### src/rtl/mat_operand_fetch.sv
// mat_operand_fetch: fetches strided matrix rows over a 64-bit RAM port into LANES x ELEM_W row vectors.
// Optional OPFETCH_STALL_CNT_EN adds a per-job backpressure cycle counter output.
module mat_operand_fetch #(
    parameter int LANES  = 16,
    parameter int ELEM_W = 32
) (
    input  logic                      clk,
    input  logic                      rst,
    input  logic                      start,
    input  logic [63:0]               base,
    input  logic [31:0]               rows,
    input  logic [4:0]                cols,
    input  logic [63:0]               stride,
    output logic                      mem_ren,
    output logic [63:0]               mem_raddr,
    input  logic [63:0]               mem_rdata,
    output logic                      vec_valid,
    input  logic                      vec_ready,
    output logic [LANES*ELEM_W-1:0]   vec_data,
    output logic                      vec_last,
    output logic                      busy,
    output logic                      done
`ifdef OPFETCH_STALL_CNT_EN
    ,
    output logic [31:0]               stall_cnt
`endif
);
    localparam int LB = $clog2(LANES);
    typedef enum logic [1:0] {IDLE, FETCH, HOLD, DONE} state_t;
    state_t state, nxt;
    logic [63:0] row_addr, stride_q;
    logic [31:0] rows_q, row_idx;
    logic [4:0] cols_q, cols_clamp;
    logic [3:0] n_rd, iss, rcv;
    logic [5:0] lo_lane, hi_lane;
    logic [LANES*ELEM_W-1:0] vec_q;
    logic rd_pend, hs, last_row, accept, empty;
    logic unused_addr_lsbs;
    assign unused_addr_lsbs = ^row_addr[1:0];
    assign cols_clamp = cols > 5'(LANES) ? 5'(LANES) : cols;
    assign accept = state == IDLE && start;
    assign empty = rows == 32'd0 || cols == 5'd0;
    assign n_rd = 4'((5'(row_addr[2]) + cols_q + 5'd1) >> 1);
    assign mem_ren = state == FETCH && iss < n_rd;
    assign mem_raddr = mem_ren ? {row_addr[63:3], 3'b000} + {57'd0, iss, 3'b000} : 64'd0;
    assign vec_valid = state == HOLD;
    assign hs = vec_valid && vec_ready;
    assign last_row = row_idx == rows_q - 32'd1;
    assign vec_last = vec_valid && last_row;
    assign busy = state != IDLE;
    assign done = state == DONE;
    assign vec_data = vec_q;
    // Stream position of each half, shifted down by one when the row starts on an odd word.
    assign lo_lane = {1'b0, rcv, 1'b0} - {5'd0, row_addr[2]};
    assign hi_lane = {1'b0, rcv, 1'b1} - {5'd0, row_addr[2]};
    always_ff @(posedge clk or posedge rst) begin
        if (rst) state <= IDLE;
        else state <= nxt;
    end
    always_comb begin
        nxt = state;
        case (state)
            IDLE:    nxt = start ? (empty ? DONE : FETCH) : IDLE;
            FETCH:   nxt = (rd_pend && rcv == n_rd - 4'd1) ? HOLD : FETCH;
            HOLD:    nxt = hs ? (last_row ? DONE : FETCH) : HOLD;
            default: nxt = IDLE;
        endcase
    end
    always_ff @(posedge clk or posedge rst) begin
        if (rst) begin
            row_addr <= '0;
            stride_q <= '0;
            rows_q   <= '0;
            cols_q   <= '0;
            row_idx  <= '0;
            iss      <= '0;
            rcv      <= '0;
            rd_pend  <= 1'b0;
            vec_q    <= '0;
        end else begin
            rd_pend <= mem_ren;
            if (accept) begin
                row_addr <= base;
                stride_q <= stride;
                rows_q   <= rows;
                cols_q   <= cols_clamp;
                row_idx  <= '0;
                iss      <= '0;
                rcv      <= '0;
                vec_q    <= '0;
            end else if (hs) begin
                row_addr <= row_addr + stride_q;
                row_idx  <= row_idx + 32'd1;
                iss      <= '0;
                rcv      <= '0;
                vec_q    <= '0;
            end else begin
                if (mem_ren) iss <= iss + 4'd1;
                if (rd_pend) begin
                    rcv <= rcv + 4'd1;
                    if (lo_lane < {1'b0, cols_q}) vec_q[lo_lane[LB-1:0]*ELEM_W +: ELEM_W] <= mem_rdata[31:0];
                    if (hi_lane < {1'b0, cols_q}) vec_q[hi_lane[LB-1:0]*ELEM_W +: ELEM_W] <= mem_rdata[63:32];
                end
            end
        end
    end
`ifdef OPFETCH_STALL_CNT_EN
    always_ff @(posedge clk or posedge rst) begin
        if (rst) stall_cnt <= '0;
        else if (accept) stall_cnt <= '0;
        else if (vec_valid && !vec_ready && stall_cnt != 32'hFFFF_FFFF) stall_cnt <= stall_cnt + 32'd1;
    end
`endif
endmodule

### config.mk
export PLATFORM = ihp-sg13g2
export DESIGN_NAME = mat_operand_fetch
export DESIGN_NICKNAME = d
export VERILOG_FILES = /design/src/rtl/mat_operand_fetch.sv
export SDC_FILE = /design/constraint.sdc
export NUM_CORES = 2
export LEC_CHECK = 0
export ABC_AREA = 1
export BUFFER_PORTS_ARGS = -buffer_cell sg13g2_buf_4
export CAP_MARGIN = 20
export CORE_MARGIN = 25
export CORE_UTILIZATION = 55
export CTS_CLUSTER_DIAMETER = 60
export CTS_CLUSTER_SIZE = 5
export DETAILED_ROUTE_END_ITERATION = 10
export GPL_TIMING_DRIVEN = 1
export HOLD_SLACK_MARGIN = 0.05
export MAX_ROUTING_LAYER = Metal4
export PLACE_DENSITY_LB_ADDON = 0.12
export SETUP_SLACK_MARGIN = 0.4
export SYNTH_ARGS = -nofsm -noshare
export SYNTH_HDL_FRONTEND = slang
export SYNTH_SLANG_ARGS = --single-unit
export TNS_END_PERCENT = 50
### constraint.sdc
create_clock -name clk -period 16.9 [get_ports clk]
set_input_delay 0.845 -clock clk [delete_from_list [all_inputs] [get_ports clk]]
set_output_delay 0.845 -clock clk [all_outputs]
set_load 0.01 [all_outputs]
# Yosys cells after proc, flatten, opt, wreduce, memory -nomap -nowiden
# Index checks and enable logic that the tools add are counted.
# W data, S select, Z words.
[totals]
regBits = 720
in_bits = 233
out_inout_bits = 581
[op_classes]
shift = 4
magnitude_cmp = 4
n_reduce_logical = 13
n_eq_ne = 5
addsub = 13
n_mux = 28
[op_table]
columns = ["operator", "count"]
rows = [
  ["$mux W512", 8],
  ["$bwmux W512", 2],
  ["$shift A32 B34 Y512 const A", 2],
  ["$shiftx A32 B34 Y512", 2],
  ["$mux W64", 3],
  ["$neg A9 Y34", 2],
  ["$add A64 B64 Y64", 1],
  ["$add A64 B7 Y64", 1],
  ["$mux W32", 2],
  ["$add A32 B1 Y32 const B", 1],
  ["$eq A32 B32 Y1", 1],
  ["$logic_not A32 Y1", 1],
  ["$sub A32 B1 Y32 const B", 1],
  ["$mux W4", 6],
  ["$lt A6 B5 Y1", 2],
  ["$sub A5 B1 Y6", 2],
  ["$mux W2", 5],
  ["$add A4 B1 Y4 const B", 2],
  ["$pmux W2 S3", 1],
  ["$reduce_bool A3 Y1", 2],
  ["$add A1 B5 Y5", 1],
  ["$add A5 B1 Y5 const B", 1],
  ["$gt A5 B5 Y1 const B", 1],
  ["$logic_and A1 B1 Y1", 5],
  ["other kinds (10)", 12],
]

# Depth between registers and ports, before layout
[logic_depth]
ltp_word = 13
mapped_depth = 49
depth_no_buf = 48

# Worst setup path after synthesis
# No wires, ideal clock.
[synth_timing]
path_kind = "register to output"
start = "register rows_q[1]"
end = "output port vec_last"
slack_ns = 12.927
path_buffers = 1
t_arrival_ns = 3.128
path_stages_with_launch = 47
path_cell_list = "dfrbpq_1 buf_2 nor3_2 inv_2 nor2_2 inv_1 nor2_2 inv_1 nor2_2 inv_1 nor2_2 inv_1 nor2_2 inv_1 nor2_1 inv_1 nor2_2 inv_1 [... 11 more ...] inv_1 nor2_2 inv_1 nor2_2 inv_2 nor3_2 nand2b_2 nor2_2 nand2b_2 nor2_2 nand2b_2 nor2_2 nand2b_2 nor3_2 xor2_1 xnor2_1 nand4_1 nor2_1"
[synth_via]
elab_chain_len = 3
[synth_lines]
columns = ["element", "line", "rtl"]
rows = [
  ["start: declaration", "32", "logic [31:0] rows_q, row_idx;"],
  ["start signal: assignment", "85", "rows_q <= rows;"],
  ["$sub A32 B1 Y32", "48", "assign last_row = row_idx == rows_q - 32'd1;"],
  ["$eq A32 B32 Y1", "48", ""],
  ["$logic_and A1 B1 Y1", "49", "assign vec_last = vec_valid && last_row;"],
  ["end: declaration", "20", "output logic vec_last,"],
]
# No other way between the ends.

# Worst setup path after layout
[layout_timing]
start = "register row_addr[4]"
end = "output port mem_raddr[57]"
[layout_via]
elab_chain_len = 2
[layout_lines]
columns = ["element", "line", "rtl"]
rows = [
  ["start: declaration", "31", "logic [63:0] row_addr, stride_q;"],
  ["start signal: assignment", "83", "row_addr <= base;"],
  ["start signal: assignment", "92", "row_addr <= row_addr + stride_q;"],
  ["$add A64 B7 Y64", "45", "assign mem_raddr = mem_ren ? {row_addr[63:3], 3'b000} + {57'd0, iss, 3'b000} : 64'd0;"],
  ["$mux W64", "45", ""],
  ["end: declaration", "15", "output logic [63:0] mem_raddr,"],
]
# No other way between the ends.

==> reports/results.ini <==
[outcome]
outcome = finished, violations left
violations = fanout limit

[global_route]
antenna_found_initial = 1
grt_max_degree = 17
grt_pass1_wl_um = 399000
grt_pass1_vias = 48500
grt_usage_pct = 24.9
gr-total-overflow = 0

[yosys]
ys_ff_latch = 720
synth.distinct_cells = 33
synthesis.area_mm2 = 0.0834
syn_avg_cell_area_um2 = 13.5
yosysWarnings = 1
synthCells = 6170
ys.flop_type = dfrbpq_1
synth-seq-area-share_pct = 42.3

[timing]
rsz0062_at_grt = no
hold_violations = 0
final.setup.tns_ns = 0
maxSlewViolCount = 0
finalSetupViolCount = 0
drv_fanout = 1
fin_crit_ns = 5.14
tightestPinTransition_ns = 1.26
fin_skew_ns = 0.0145
fin_crit_sh_pct = 30.4
slew_headroom_pct = 49.6
fmax_mhz = 195

[cells_and_area]
fill_cells = 7179
syn_to_final_growth_pct = 26.6
finalNetCount = 7528
drive_gt1_share_pct = 14.9
diodes = 0
fin_area_mm2 = 0.106

[clock_network]
cts_buffers = 199
cts_tree = built
cts-resized-gates = 0
path_clk_slew_ns = 0.02
cts_sinks = 720
postCtsHoldBufs = 0
h-tree-depth = 5
clkLatencyLatePin_ns = 0.41
cts_setup_buffers = 0
cts-root-buf = buf_16
clockBufferDepth = 4

[placement]
place_area_mm2 = 0.0959
port_buffers = 810
routabilityCongestion = 0.770
dpl.hpwl_um = 223000

[setup_path]
required_ns = 16.06
reg2reg_depth = 19
start_kind = flop
path_delay_family = simple AND/OR/NAND/NOR gates
r2r-start = row_addr[2]
endpoint = mem_raddr[57]
max_stage_delay_ns = 0.37
worstSetupPathType = flop to output pin
crit_arrival_ns = 4.29
reg2reg_to = vec_data[212]
cp_max_fo = 5
reg2reg_slack_ns = 12.70
path_common_cell = nand2_2
cp-startpoint = row_addr[4]
path_buf_inv = 1
crit_path_end_kind = output pin
crit_path_top_delay_cell = nor4_1
path_depth = 33

[routing]
first_pass_iters = 6
ant_nets = 0
drt_iter0_markers = 5341
wl_per_cell_um = 38.5
drc = 0
vias = 51200
wirelength_um = 282000
viasPerCell = 7.00

[pwr]
ir_worst_vdd_v = 0.00265
p_per_area_mw_per_mm2 = 98.9
leakage_nw = 3570

[die]
ioPinCount = 814
dieArea_mm2 = 0.193
coreArea_mm2 = 0.150
die_x_um = 439
initial_core_util_pct = 55.6
die_y_um = 439
tapCellCount = 0
rows = 102

[run]
maxCapViolCount = 0

[min_path]
min_path_type = flop to flop

-- report_power, final --
| part | switching [mW] | internal [mW] |
|---|---|---|
| combinational | 2.70 | 1.54 |
| sequential | 0.443 | 3.22 |
| clock | 0.710 | 1.81 |
-- cells by family after synthesis --
kind of cell	share of synthesized area [%]
muxes	1.96
DFF	42.3
AOI/OAI and AO/OA	25.1
other	0.00871
and+or+nand+nor	18.4
buffers and inverters	9.95
xor gates and xnor gates	2.19
-- sequential cells by signal, indices dropped and copies added (netlist names) --
register and flops:
vec_data 512, row_addr 64, stride_q 64, row_idx 32, rows_q 32, cols_q 5, iss 4, rcv 4
state 2, rd_pend 1
-- worst min-delay path: stages (launching register included) --
cell	delay (ns)
dfrbpq_1	0.17
a21oi_1	0.05
a221oi_1	0.04
-- synth_stat cells (all sizes together) (2+ instances only) --
master | n | area, um2
a21o | 315 | 4000
a21oi | 633 | 5740
a221oi | 72 | 1050
a22oi | 199 | 2160
and2 | 12 | 109
and3 | 42 | 533
buf | 672 | 4930
dfrbpq | 720 | 35300
inv | 614 | 3360
mux2 | 90 | 1630
nand2 | 633 | 4640
nand2b | 45 | 435
nand3 | 373 | 3380
nand3b | 8 | 102
nand4 | 51 | 555
nor2 | 468 | 3510
nor2b | 40 | 363
nor3 | 114 | 1080
nor4 | 56 | 610
o21ai | 883 | 8010
or2 | 2 | 18.1
xnor2 | 108 | 1570
xor2 | 18 | 261
-- placed cells by master, fill, tap and decap left out, drive strengths merged, types with 199 or more instances in the layout --
cell type	netlist	routed
a21o	315	315
a21oi	633	633
a22oi	199	199
buf	672	1806
dfrbpq	720	720
inv	614	631
nand2	633	633
nand3	373	373
nor2	468	468
o21ai	883	883
-- how the worst min path moves through the flow --
| stage | from | end | slack [ns] | cells after the start |
|---|---|---|---|---|
| after detailed placement | row_addr[0] | row_addr[0] | 0.29 | 2 |
| after floorplan | row_addr[0] | row_addr[0] | 0.27 | 2 |
| final | row_addr[0] | row_addr[0] | 0.30 | 2 |
| after global routing | vec_data[117] | vec_data[117] | 0.31 | 2 |
| after CTS | row_addr[0] | row_addr[0] | 0.29 | 2 |
| after global placement | row_addr[0] | row_addr[0] | 0.28 | 2 |
-- metal layers --
metal | global-route usage [%] | routed length (um) | vias to the layer above
Metal5 | - | 0 | -
Metal4 | 2.82 | 31100 | 0
Metal2 | 40.6 | 120000 | 24200
Metal1 | - | - | 23800
Metal3 | 30.0 | 130000 | 3334
-- stage by stage --
stage / power (mW) / setup WS (ns) / instances / hold WS [ns] / util (%)
2_1_floorplan: 6.00 / 3.78 / 6172 / 0.266 / -
3_3_place_gp: 7.70 / 12.41 / 7094 / 0.284 / 64.0
3_5_place_dp: 7.76 / 12.25 / 7094 / 0.285 / 64.0
4_1_cts: 10.3 / 11.76 / 7323 / 0.295 / 70.4
5_1_grt: 10.9 / 11.24 / 7323 / 0.312 / 70.4
6_report: 10.4 / 11.76 / 7323 / 0.295 / 70.4
-- cell type report --
type	instances	area, um2	area share [%]
flip-flops and latches	720	35300	33.4
tie cells	3	21.8	0.0206
multi-input cells	4163	39800	37.7
clock inverters	17	99.8	0.0946
inverters	614	3360	3.18
clock buffers	212	9550	9.05
repair buffers	1594	17400	16.5
Power figures use the tool's default switching activity.
